==> config.mk <==
export PLATFORM = asap7
export DESIGN_NAME = uart_tx_buffered
export DESIGN_NICKNAME = d
export VERILOG_FILES = /design/src/rtl/uart_tx_buffered_pkg.sv /design/src/rtl/uart_tx_buffered_sync_fifo.sv /design/src/rtl/uart_tx_buffered.sv
export SDC_FILE = /design/constraint.sdc
export NUM_CORES = 1
export LEC_CHECK = 0
export ABC_AREA = 1
export BUFFER_PORTS_ARGS = -buffer_cell BUFx2_ASAP7_75t_R
export CAP_MARGIN = 5
export CORE_MARGIN = 1
export CORE_UTILIZATION = 25
export CORNER = TC
export DETAILED_ROUTE_END_ITERATION = 7
export PLACE_DENSITY_LB_ADDON = 0.05
export SLEW_MARGIN = 20
export SYNTH_ARGS = -nofsm -noshare
export SYNTH_HDL_FRONTEND = slang
export SYNTH_SLANG_ARGS = --single-unit
==> constraint.sdc <==
# times in ps, capacitances in fF
create_clock -name CLK -period 404 [get_ports CLK]
set_input_delay 80.8 -clock CLK [delete_from_list [all_inputs] [get_ports CLK]]
set_output_delay 80.8 -clock CLK [all_outputs]
set_load 10 [all_outputs]
==> src/rtl/uart_tx_buffered_pkg.sv <==
// uart_tx_buffered_pkg: shared UART constants, TX FSM state encoding and sizing helper
package uart_tx_buffered_pkg;
  localparam int UART_DATA_BITS = 8;
  localparam int DEFAULT_CLKS_PER_BIT = 868;
  typedef enum logic [1:0] {
    UART_TX_IDLE,
    UART_TX_START,
    UART_TX_DATA,
    UART_TX_STOP
  } tx_state_t;
  function automatic int count_width(input int depth);
    return $clog2(depth) + 1;
  endfunction
endpackage

==> src/rtl/uart_tx_buffered_sync_fifo.sv <==
// uart_tx_buffered_sync_fifo: byte FIFO with occupancy count and registered ready
module uart_tx_buffered_sync_fifo
  import uart_tx_buffered_pkg::*;
#(
  parameter int WIDTH = UART_DATA_BITS,
  parameter int DEPTH = 16
) (
  input  logic                          clk,
  input  logic                          rst_n,
  input  logic                          push,
  input  logic                          pop,
  input  logic [WIDTH-1:0]              wdata,
  output logic [WIDTH-1:0]              rdata,
  output logic                          ready,
  output logic [count_width(DEPTH)-1:0] count
);
  localparam int AW = $clog2(DEPTH);
  localparam int CW = count_width(DEPTH);
  logic [WIDTH-1:0] mem [DEPTH];
  logic [AW-1:0] wptr, rptr;
  logic wr, rd;
  logic [CW-1:0] count_next;
  assign wr = push && ready;
  assign rd = pop && count != '0;
  assign count_next = count + CW'(wr) - CW'(rd);
  assign rdata = mem[rptr];
  // storage array; contents need no reset since count gates every read
  always_ff @(posedge clk)
    if (wr) mem[wptr] <= wdata;
  // pointers wrap naturally; ready looks at the post-update count so it never overfills
  always_ff @(posedge clk)
    if (!rst_n) begin
      wptr  <= '0;
      rptr  <= '0;
      count <= '0;
      ready <= 1'b0;
    end else begin
      if (wr) wptr <= wptr + 1'b1;
      if (rd) rptr <= rptr + 1'b1;
      count <= count_next;
      ready <= count_next != CW'(DEPTH);
    end
endmodule

==> src/rtl/uart_tx_buffered.sv <==
// uart_tx_buffered: FIFO-backed 8N1/8N2 UART transmitter sending frames back-to-back
module uart_tx_buffered
  import uart_tx_buffered_pkg::*;
#(
  parameter int CLKS_PER_BIT = DEFAULT_CLKS_PER_BIT,
  parameter int FIFO_DEPTH   = 16,
  parameter int STOP_BITS    = 1
) (
  input  logic                               CLK,
  input  logic                               RST,
  input  logic [UART_DATA_BITS-1:0]          TX_DAT,
  input  logic                               TX_VALID,
  output logic                               TX_READY,
  output logic                               UART_TXD,
  output logic                               TX_BUSY,
  output logic                               TX_DONE,
  output logic [count_width(FIFO_DEPTH)-1:0] FIFO_COUNT
);
  localparam int STOP_CLKS = STOP_BITS * CLKS_PER_BIT;
  localparam int TW = $clog2(STOP_CLKS);
  localparam int IW = $clog2(UART_DATA_BITS);
  tx_state_t state;
  logic [TW-1:0] timer;
  logic [IW-1:0] idx;
  logic [UART_DATA_BITS-1:0] shift, head;
  logic bit_end, stop_end, pop;
  assign bit_end  = timer == TW'(CLKS_PER_BIT - 1);
  assign stop_end = timer == TW'(STOP_CLKS - 1);
  assign pop = FIFO_COUNT != '0 && (state == UART_TX_IDLE || (state == UART_TX_STOP && stop_end));

  uart_tx_buffered_sync_fifo #(
    .WIDTH(UART_DATA_BITS),
    .DEPTH(FIFO_DEPTH)
  ) fifo (
    .clk  (CLK),
    .rst_n(RST),
    .push (TX_VALID),
    .pop  (pop),
    .wdata(TX_DAT),
    .rdata(head),
    .ready(TX_READY),
    .count(FIFO_COUNT)
  );

  // frame sequencer; line outputs are flops of the current state so they trail it by one cycle
  always_ff @(posedge CLK)
    if (!RST) begin
      state    <= UART_TX_IDLE;
      timer    <= '0;
      idx      <= '0;
      shift    <= '0;
      UART_TXD <= 1'b1;
      TX_BUSY  <= 1'b0;
      TX_DONE  <= 1'b0;
    end else begin
      UART_TXD <= state == UART_TX_START ? 1'b0 : state == UART_TX_DATA ? shift[0] : 1'b1;
      TX_BUSY  <= state != UART_TX_IDLE;
      TX_DONE  <= state == UART_TX_STOP && stop_end;
      case (state)
        UART_TX_IDLE:
          if (pop) begin
            shift <= head;
            timer <= '0;
            state <= UART_TX_START;
          end
        UART_TX_START:
          if (bit_end) begin
            timer <= '0;
            idx   <= '0;
            state <= UART_TX_DATA;
          end else timer <= timer + 1'b1;
        UART_TX_DATA:
          if (bit_end) begin
            timer <= '0;
            shift <= shift >> 1;
            idx   <= idx + 1'b1;
            if (idx == IW'(UART_DATA_BITS - 1)) state <= UART_TX_STOP;
          end else timer <= timer + 1'b1;
        UART_TX_STOP:
          if (stop_end) begin
            timer <= '0;
            if (pop) begin
              shift <= head;
              state <= UART_TX_START;
            end else state <= UART_TX_IDLE;
          end else timer <= timer + 1'b1;
      endcase
    end
endmodule

# Word level (Yosys, flattened, before mapping)
# Memories as Yosys holds them, arrays and structs flattened. A register that Yosys moved wholly into a read port is not among the register bits.
# Index checks and enable logic that the tools add are counted.
# W data, S select, Z words.
totals:
  in_bits: 11
  regBits: 40
  elab_cells: 66
  romBits: 0
  mem_count: 1
  output_inout_bits: 9
  latch_bits: 0
  ram_bits: 128
mem_list:
  columns: ["name", "depth", "width", "read_ports", "rd_clocked_by_memory_dff", "write_ports", "line_no", "rtl"]
  rows:
  - ["fifo.mem", 16, 8, 1, 1, 1, "uart_tx_buffered_sync_fifo.sv:19", "logic [WIDTH-1:0] mem [DEPTH];"]
classes:
  div_mod_pow: 0
  muxes: 23
  shifts: 0
  multipliers: 0
  addsub: 6
  eq_ne: 11
  bitwise_logic: 0
  reduce_logical: 14
  n_lt_le_gt_ge: 0
ops:
  columns: ["cell", "count"]
  rows:
  - ["$mux W8", 3]
  - ["$pmux W8 S3", 1]
  - ["$mux W10", 2]
  - ["$pmux W10 S2", 1]
  - ["$add A10 B1 Y10 const B", 1]
  - ["$eq A10 B10 Y1 const B", 1]
  - ["$mux W2", 5]
  - ["$add A4 B1 Y4 const B", 2]
  - ["$mux W4", 2]
  - ["$pmux W2 S4", 1]
  - ["$mux W3", 2]
  - ["$ne A2 B2 Y1 const B", 3]
  - ["$pmux W3 S2", 1]
  - ["$reduce_and A3 Y1", 2]
  - ["$add A5 B1 Y5", 1]
  - ["$mux W1", 5]
  - ["$ne A5 B5 Y1 const B", 1]
  - ["$reduce_and A5 Y1", 1]
  - ["$reduce_bool A5 Y1", 1]
  - ["$sub A5 B1 Y5", 1]
  - ["$eq A2 B2 Y1 const B", 2]
  - ["$logic_and A1 B1 Y1", 4]
  - ["$ne A2 B1 Y1 const B", 2]
  - ["$reduce_bool A2 Y1", 2]
  - ["other kinds (7)", 7]

# Depth between registers and ports, before layout
# Gate-level depths: netlist (run 1).
depth:
  depth_word: 7
  ltp_mapped: 15
  depth_no_buf: 15

# Modules after synthesis
# From an unflattened synthesis (run 1), not the netlist that was laid out.
unflattened:
  hier_cells: 946
  area_unflattened_um2: 122.720
modules_own_cells:
  columns: ["mod", "cells_per_inst", "area_per_inst_um2", "n_inst", "seq_area_each_um2"]
  rows:
  - ["uart_tx_buffered_sync_fifo", 753, 98.561, 1, 42.574]
  - ["uart_tx_buffered", 193, 24.159, 1, 7.582]

# Worst setup path before layout (run 1)
# No wires, ideal clock.
synth_timing:
  path_kind: "register to register"
  from: "reg timer[0]"
  to: "reg fifo.ready"
  period_less_slack_ps: 379.7
  n_path_buf: 0
  required_time_ps: 397.2
  arrival_ps: 372.9
  path_slack_ps: 24.3
  setup_ps: 6.8
  path_stages_with_launch: 16
  cell_sequence: "DFFHQNx1 -> NOR2x2 -> NAND2x1 -> NOR2x1 -> AOI21x1 -> OAI21x1 -> NAND2x1 -> NAND2x1 -> FAx1 -> OAI21x1 -> NOR2x1 -> OAI21x1 -> AOI21x1 -> AOI21x1 -> AOI21x1 -> OAI21x1"
synth_between:
  elab_chain_len: 7
synth_rtl:
  columns: ["element", "line_no", "rtl"]
  rows:
  - ["start: declaration", "uart_tx_buffered.sv:23", "logic [TW-1:0] timer;"]
  - ["start signal: assignment", "uart_tx_buffered.sv:71", "end else timer <= timer + 1'b1;"]
  - ["start signal: assignment", "uart_tx_buffered.sv:78", "end else timer <= timer + 1'b1;"]
  - ["start signal: assignment", "uart_tx_buffered.sv:86", "end else timer <= timer + 1'b1;"]
  - ["$eq A10 B10 Y1", "uart_tx_buffered.sv:28", "assign stop_end = timer == TW'(STOP_CLKS - 1);"]
  - ["$logic_and A1 B1 Y1", "uart_tx_buffered.sv:29", "assign pop = FIFO_COUNT != '0 && (state == UART_TX_IDLE || (state == UART_TX_STOP && stop_end));"]
  - ["$logic_or A1 B1 Y1", "uart_tx_buffered.sv:29", null]
  - ["$logic_and A1 B1 Y1", "uart_tx_buffered.sv:29", null]
  - ["$logic_and A1 B1 Y1", "uart_tx_buffered_sync_fifo.sv:24", "assign rd = pop && count != '0;"]
  - ["$sub A5 B1 Y5", "uart_tx_buffered_sync_fifo.sv:25", "assign count_next = count + CW'(wr) - CW'(rd);"]
  - ["$ne A5 B5 Y1", "uart_tx_buffered_sync_fifo.sv:41", "ready <= count_next != CW'(DEPTH);"]
  - ["end signal: assignment", "uart_tx_buffered_sync_fifo.sv:41", null]
  - ["end: declaration", "uart_tx_buffered_sync_fifo.sv:14", "output logic ready,"]
# Every way passes these cells.
# A chain may end at the register's enable or synchronous reset.

# Worst setup path in the final report (run 1)
layout_timing:
  from: "reg timer[1]"
  to: "reg fifo.ready"
# The elaborated chain is that of the path after synthesis.

==> results.json, run 1 <==
{
  "cts_hold_buf": 0,
  "worst_slack_ps": 24.2,
  "synth-warning-count": 1,
  "cts.path.max_buffers": 2,
  "async_flop_share_pct": 0,
  "clkLatencyLatePin_ps": 86,
  "drc": 0,
  "hold_class": "in2reg",
  "syn2layout_area_growth_pct": 9.10,
  "period_minus_slack_ps": 380,
  "num_rows": 80,
  "postSynthAreaPerCell_sq_um": 0.127,
  "finalHoldViolCount": 0,
  "drive_above_1_share_pct": 12.8,
  "ys_ff_latch": 172,
  "grt_pass1_wl_mm": 4.28,
  "finalPower_mw": 2.15,
  "cap_violations": 0,
  "clkSinkCount": 172,
  "rrSetupSlack_ps": 24,
  "core_sq_um": 468,
  "ios": 20,
  "max_stage_delay_ps": 66,
  "switching_share_pct": 36.3,
  "nets": 941,
  "cts_setup_buffers": 0,
  "ys.flop_type": "DFFHQNx1",
  "tightest_slew_ps": 164,
  "clk_pin_slew_ps": 15,
  "path_buf_inv": 0,
  "drtIter0Drc": 144,
  "place.gp.congestion": 0.516,
  "power.share.sequential_pct": 34.4,
  "syn_inst": 929,
  "path_class": "reg2reg",
  "cts_buffers": 17,
  "peakVddDrop_mv": 4.74,
  "required_ps": 477,
  "slew_viol_final": 0,
  "crit_path_end_kind": "register",
  "pwr-share-clk_pct": 26.8,
  "path_cells": "NOR2x2 > NAND2x1 > NOR2x1 > AOI21x1 > OAI21x1 > NAND2x1 > NAND2x1 > FAx1 > OAI21x1 > NOR2x1 > OAI21x1 > AOI21x1 > AOI21x1 > AOI21x1 > OAI21x1",
  "syn_nets": 941,
  "synth_cell_types": 28,
  "grtUsageTotal_pct": 6.48,
  "die_x_um": 23.7,
  "p_per_area_nw_per_um2": 16700,
  "start_util_pct": 25.2,
  "slew-limit-headroom_pct": 48.9,
  "root_buffer": "BUFx8",
  "placed_cell_area_sq_um": 121,
  "p_int_mw": 1.37,
  "stdcell_area_sq_um": 129,
  "die-area_sq_um": 563,
  "synth_seq_area_share_pct": 42.5,
  "dpl.hpwl_mm": 1.84,
  "fin_crit_sh_pct": 94.0,
  "netlist_area_sq_um": 118,
  "leakagePower_nw": 115,
  "switching_power_uw": 779,
  "dr.pass1.iters": 3,
  "pre_cts_ws_ps": 29.8,
  "setup_tns_ps": 0,
  "status": "finished clean",
  "grt_max_degree": 65,
  "dieHeight_um": 23.7,
  "startpoint_type": "register",
  "via_per_inst": 6.75,
  "routedWlPerCell_um": 2.63,
  "routed_wl_mm": 2.90,
  "combPwrFrac_pct": 38.8,
  "fmax_mhz": 2630,
  "numPortBuffers": 19,
  "antenna_left": 0,
  "crit_family": "compound AO/OA/AOI/OAI gates",
  "setup_viol": 0,
  "cts-resized-gates": 0,
  "crit_slowest_cell": "DFFHQNx1",
  "cp_data_arrival_time_ps": 453,
  "rsz0062_at_grt": "false",
  "cts_tree": "built",
  "overflow": 0,
  "finalClockSkew_ps": 11.0,
  "antennaDiodeCount": 0,
  "critPathMaxFanout": 6,
  "vias": 7441,
  "grt_pass1_vias": 7012,
  "h-tree-depth": 4
}
## layout make-up
cell class / instances / area, sq um
Inverter: 52 / 2.35
Sequential cell: 172 / 50.2
Fill cell: 2126 / 339
Clock buffer: 20 / 5.93
Multi-Input combinational cell: 635 / 59.6
Timing Repair Buffer: 51 / 4.53
Tap cell: 160 / 4.67
Clock inverter: 12 / 1.49
## worst min-delay path, stage by stage
cell    delay [ps]
BUFx2           17
AO21x1          19
AND3x1          14
## layer usage
layer  vias to the layer above  track usage, %  routed length (um)
M1                        3102               -                   -
M2                        4175            15.7                1390
M3                         129            12.4                1370
M4                          35            1.70                  73
M5                           0            1.92                  57
M6                           0               0                   0
M7                           -               0                   0
## kinds of logic after synthesis
family | after synthesis | synth area share (%)
buf+inv | 122 | 7.00
compound gates | 362 | 29.0
flops | 172 | 42.5
fa+ha+maj | 1 | 0.173
simple gates | 266 | 20.5
xor+xnor | 6 | 0.816
## power groups by stage
stage / registers [mW] / clock network, mW / logic (mW)
floorplan: 0.752 / 0 / 0.741
global placement: 0.755 / 0 / 0.852
detailed placement: 0.754 / 0 / 0.848
CTS: 0.739 / 0.588 / 0.850
global route: 0.743 / 0.605 / 0.888
finish: 0.737 / 0.576 / 0.833
## cells in the mapped netlist (all sizes together) (3+ instances only)
cell    instances  area (sq um)
DFFHQN        172          50.2
OA211           3         0.350
AOI21          33          3.85
INV            52          2.33
NOR2          160          14.3
NAND2          42          3.79
AND2           11         0.962
BUF            70          5.92
AND3           43          3.76
AO21          278          24.3
OA21            7         0.714
NAND3           6         0.962
XOR2            6         0.962
OAI21          36          4.20
## through the flow
step           util (%)  hold WS (ps)  cells
6_report           27.5          36.3   1102
5_1_grt            27.5          30.2   1102
4_1_cts            27.5          30.7   1102
3_5_place_dp       25.9          59.2   1070
3_3_place_gp       25.9          59.1   1070
2_1_floorplan         -          57.0    929
## state kept, by name (all words and copies together) (netlist names), named ones only
register / cells
shift: 8
fifo.mem: 128
fifo.ready: 1
idx: 3
TX_BUSY: 1
UART_TXD: 1
TX_DONE: 1
fifo.rptr: 4
fifo.count: 5
state: 2
timer: 10
fifo.wptr: 4
## path summary, 6_finish.rpt
check	cells past startpoint	endpoint	start
worst min-delay path	3	fifo.wptr[0]$_SDFFE_PN0P_	TX_VALID
worst min register to register	1	timer[6]$_SDFFE_PN0P_	timer[6]$_SDFFE_PN0P_
worst max register to register	15	fifo.ready$_SDFF_PN0_	timer[1]$_SDFFE_PN0P_
worst max-delay path	15	fifo.ready$_SDFF_PN0_	timer[1]$_SDFFE_PN0P_
## cells in the final DEF, fill, tap and decap left out, drive strengths merged
| cell type | instances |
|---|---|
| AND2 | 11 |
| AND3 | 43 |
| AND4 | 2 |
| AO21 | 278 |
| AO32 | 1 |
| AOI21 | 33 |
| AOI211 | 2 |
| AOI22 | 1 |
| AOI221 | 1 |
| BUF | 71 |
| CKINVDC | 1 |
| DFFHQN | 172 |
| FA | 1 |
| INV | 63 |
| NAND2 | 42 |
| NAND3 | 6 |
| NOR2 | 160 |
| OA21 | 7 |
| OA211 | 3 |
| OAI21 | 36 |
| OR3 | 2 |
| XOR2 | 6 |
Power figures use the tool's default switching activity.
==> run 2, diff against run 1 <==
- CORE_UTILIZATION: 25 -> 49
==> run 2 against run 1 <==
Clock skew shrank 3.9 ps; first-iteration DRC count is 20% higher; final area decreased by 2.1%; utilization grew 25 points; worst hold slack worse by 4.3 ps; combinational power barely moved; clock power fell by 19%; global-route usage rose by 3.0 points; sequential power barely moved; sequential share of layout area grew 0.85 points; highest routed layer unchanged.
==> results.json, run 2 (same netlist as run 1, synthesis figures left out) <==
{
  "crit_path_end_kind": "register",
  "h-tree-depth": 4,
  "numPortBuffers": 19,
  "dieHeight_um": 17.5,
  "routedWlPerCell_um": 2.20,
  "core_sq_um": 238,
  "cap_violations": 0,
  "grt_pass1_wl_mm": 3.67,
  "fin_cells": 1054,
  "multi_input_area_sq_um": 59.6,
  "slew_viol_final": 0,
  "clk_pin_slew_ps": 18,
  "place.gp.congestion": 0.555,
  "nFillCells": 1210,
  "cts.path.max_buffers": 2,
  "cts_buffers": 17,
  "routed_wl_mm": 2.32,
  "grt_pass1_vias": 7123,
  "tightest_slew_ps": 173,
  "rrSetupSlack_ps": 18,
  "dpl.hpwl_mm": 1.58,
  "grt_max_degree": 55,
  "cts_tree": "built",
  "root_buffer": "BUFx4",
  "clkLatencyLatePin_ps": 86,
  "fin_util_pct": 53.0,
  "status": "finished clean",
  "critPathMaxFanout": 6,
  "grtUsageTotal_pct": 9.44,
  "nets": 940,
  "worst_slack_ps": 18.3,
  "period_minus_slack_ps": 386,
  "via_per_inst": 7.36,
  "required_ps": 481,
  "layout_commonest_cell": "AO21x1",
  "placedCellCount": 1018,
  "ios": 20,
  "antennaDiodeCount": 0,
  "startpoint_type": "register",
  "syn2layout_area_growth_pct": 6.76,
  "overflow": 0,
  "dr.pass1.iters": 4,
  "cp_data_arrival_time_ps": 463,
  "num_rows": 57,
  "cts_hold_buf": 0,
  "regArea_sq_um": 50.2,
  "drc": 0,
  "fmax_mhz": 2590,
  "path_class": "reg2reg",
  "p_per_area_nw_per_um2": 16200,
  "vias": 7754,
  "finalClockSkew_ps": 7.15,
  "largest-register": "fifo.mem",
  "cts_setup_buffers": 0,
  "setup_viol": 0,
  "antenna_left": 0,
  "hold_class": "in2reg",
  "die_x_um": 17.5,
  "fin_crit_sh_pct": 95.5,
  "pre_cts_ws_ps": 17.5,
  "cts-resized-gates": 0,
  "drtIter0Drc": 173,
  "clkSinkCount": 172,
  "largest_reg_flops": 128,
  "die-area_sq_um": 307,
  "leakagePower_nw": 111,
  "peakVddDrop_mv": 4.51,
  "slew-limit-headroom_pct": 45.9,
  "top_regs": "fifo.mem: 128 flops, timer: 10 flops, shift: 8 flops",
  "drive_above_1_share_pct": 12.7,
  "finalHoldViolCount": 0,
  "start_util_pct": 49.6,
  "final_cell_mix": "AO21x1, DFFHQNx1, NOR2x1"
}
==> run 2: cell types whose count changed in the layout (fill, tap and decap cells not counted), sizes merged <==
cell     previous run  this run
CKINVDC             1         3
INV                63        61
BUF                71        69
==> run 2: worst paths after layout <==
check | start | end | cells past startpoint
setup / recovery | timer[0]$_SDFFE_PN0P_ | fifo.ready$_SDFF_PN0_ | 15
hold / removal | TX_VALID | fifo.wptr[0]$_SDFFE_PN0P_ | 3
setup reg to reg | timer[0]$_SDFFE_PN0P_ | fifo.ready$_SDFF_PN0_ | 15
hold reg to reg | timer[6]$_SDFFE_PN0P_ | timer[6]$_SDFFE_PN0P_ | 1
==> run 2: metrics by stage <==
| step | cell area, sq um | power [mW] | hold slack [ps] | TNS (ps) |
|---|---|---|---|---|
| 2_1_floorplan | 118 | 1.49 | 57.0 | 0 |
| 3_3_place_gp | 119 | 1.57 | 58.8 | 0 |
| 3_5_place_dp | 119 | 1.58 | 60.2 | 0 |
| 4_1_cts | 126 | 2.03 | 28.9 | 0 |
| 5_1_grt | 126 | 2.10 | 27.6 | -0.0810 |
| 6_report | 126 | 2.04 | 32.0 | 0 |
==> run 2: layout make-up <==
type	instances	area share, %
clock buffers	19	3.37
clock inverters	12	1.66
inverters	52	1.86
multi-input cells	635	47.3
flip-flops and latches	172	39.8
well taps	114	2.64
repair buffers	50	3.35
==> run 2: layer usage <==
layer	wire length (um)	track usage [%]	vias up
M1	-	-	3098
M2	984	23.4	4289
M3	1140	18.8	338
M4	164	1.86	29
M5	32	1.94	0
M6	0	0	0
M7	0	0	-
==> run 2: where the power goes <==
group,total [mW],switching (mW),internal (mW)
combinational,0.835,0.468,0.366
clock,0.465,0.221,0.245
sequential,0.738,0.0664,0.671
total,2.04,0.755,1.28
==> run 2: critical path, stage by stage, from the launching register on <==
cell	delay, ps
DFFHQNx1	66
NOR2x2	28
NAND2x1	18
NOR2x1	18
AOI21x1	20
OAI21x1	20
NAND2x1	25
NAND2x1	17
FAx1	45
OAI21x1	24
NOR2x1	16
OAI21x1	16
AOI21x1	15
AOI21x1	14
AOI21x1	19
OAI21x1	13
==> run 3, diff against run 2 <==
- CORE_ASPECT_RATIO: unset -> 1.1
==> run 3 against run 2 <==
Combinational power down 3.2%; sequential power hardly changed; worst setup slack improved by 2.6 ps; critical path type unchanged; highest routed layer unchanged.
==> results.json, run 3 (same netlist as run 1, synthesis figures left out) <==
{
  "path_class": "reg2reg",
  "numPortBuffers": 19,
  "drc": 0,
  "r2r_start": "timer[0]$_SDFFE_PN0P_",
  "multi_input_area_sq_um": 59.6,
  "grtUsageTotal_pct": 9.19,
  "nets": 937,
  "startpoint_type": "register",
  "path_buf_inv": 0,
  "layout_commonest_cell": "AO21x1",
  "cp_data_arrival_time_ps": 465,
  "root_buffer": "BUFx4",
  "largest_reg_flops": 128,
  "syn2layout_area_growth_pct": 6.57,
  "finalClockSkew_ps": 6.41,
  "setup_tns_ps": 0,
  "path_cells": "NOR2x2 > NAND2x1 > NOR2x1 > AOI21x1 > OAI21x1 > NAND2x1 > NAND2x1 > FAx1 > OAI21x1 > NOR2x1 > OAI21x1 > AOI21x1 > AOI21x1 > AOI21x1 > OAI21x1",
  "final_cell_mix": "AO21x1, DFFHQNx1, NOR2x1",
  "stdcell_area_sq_um": 126,
  "cts_tree": "built",
  "die_x_um": 16.8,
  "grt_pass1_wl_mm": 3.63,
  "routedWlPerCell_um": 2.18,
  "start_util_pct": 50.2,
  "placed_cell_area_sq_um": 119,
  "cts_setup_buffers": 0,
  "cap_violations": 0,
  "hold_slack_ps": 31.2,
  "slew-limit-headroom_pct": 46.5,
  "wl_m4_um": 146,
  "wl_m3_mm": 1.18,
  "core_sq_um": 235,
  "period_minus_slack_ps": 383,
  "routed_wl_mm": 2.30,
  "antenna_left": 0,
  "leakagePower_nw": 112,
  "drive_above_1_share_pct": 12.5,
  "cts-resized-gates": 0,
  "via_per_inst": 7.32,
  "status": "finished clean",
  "die-area_sq_um": 307,
  "dpl.hpwl_mm": 1.52,
  "finalHoldViolCount": 0,
  "rsz0062_at_grt": "false",
  "antennaDiodeCount": 0,
  "crit_path_end_kind": "register",
  "num_rows": 59,
  "crit_slowest_cell": "DFFHQNx1",
  "fin_util_pct": 53.5,
  "clk_pin_slew_ps": 18,
  "tightest_slew_ps": 171,
  "crit_family": "compound AO/OA/AOI/OAI gates",
  "h-tree-depth": 4,
  "largest-register": "fifo.mem",
  "grt_max_degree": 65,
  "required_ps": 486,
  "peakVddDrop_mv": 4.52,
  "top_regs": "fifo.mem: 128 flops, timer: 10 flops, shift: 8 flops",
  "overflow": 0,
  "dr.pass1.iters": 4,
  "clkLatencyLatePin_ps": 86,
  "fin_crit_sh_pct": 94.8,
  "setup.worst_path.start": "timer[0]$_SDFFE_PN0P_",
  "place.gp.congestion": 0.585,
  "worstHoldStart": "TX_VALID",
  "grt_pass1_vias": 7273,
  "wl_m2_um": 942,
  "max_stage_delay_ps": 71,
  "fmax_mhz": 2610,
  "setup_viol": 0,
  "regArea_sq_um": 50.2,
  "vias": 7729,
  "cts_buffers": 17,
  "nFillCells": 1186,
  "slew_viol_final": 0,
  "critPathMaxFanout": 6,
  "drtIter0Drc": 160,
  "clkSinkCount": 172,
  "ios": 20,
  "cts_hold_buf": 0,
  "routed.top_layer": "M5",
  "hold_class": "in2reg",
  "cts.path.max_buffers": 2,
  "p_per_area_nw_per_um2": 16200,
  "dieHeight_um": 18.3
}
[run 3: changes by cell type in the layout (fill, tap and decap cells not counted), moves of 2 or more]
cell	previous run	this run
BUFx3	29	27
BUFx2	19	22
INVx6	7	4
BUFx10	16	18
CKINVDCx6p67	3	0
[run 3: routing by layer]
metal / global-route usage, % / vias to the layer above
M1: - / 3094
M2: 21.4 / 4262
M3: 19.5 / 346
M4: 1.83 / 27
M5: 1.74 / 0
M6: 0 / 0
M7: 0 / -
[run 3: final cells by class]
class                   count  area share, %
clock buffers              26           4.31
clock inverters             6          0.707
inverters                  52           1.87
multi-input cells         635           47.4
flip-flops and latches    172           39.9
well taps                 118           2.74
repair buffers             47           3.10
[run 3: final timing paths]
check / slack, ps / cells past startpoint / end
max: 21 / 15 / fifo.ready$_SDFF_PN0_
min: 31 / 3 / fifo.wptr[0]$_SDFFE_PN0P_
max reg2reg: 21 / 15 / fifo.ready$_SDFF_PN0_
min reg2reg: 59 / 1 / timer[6]$_SDFFE_PN0P_
[run 3: tightest hold or removal path, delay by kind of cell]
family                 cells  cell delay, ps
AOI/OAI and AO/OA          1              19
buffers and inverters      1              16
and+or+nand+nor            1              14
[run 3: power by group]
part	internal [mW]	switching [mW]
registers	0.672	0.0643
logic	0.353	0.455
clock network	0.289	0.203
[run 3: metrics by stage]
stage | cells | total power, mW | worst slack, ps
after floorplan | 929 | 1.49 | 24.3
after global placement | 1024 | 1.56 | 28.2
after detailed placement | 1024 | 1.56 | 23.7
after CTS | 1056 | 2.05 | 21.3
after global routing | 1056 | 2.10 | 2.96
final | 1056 | 2.04 | 20.8
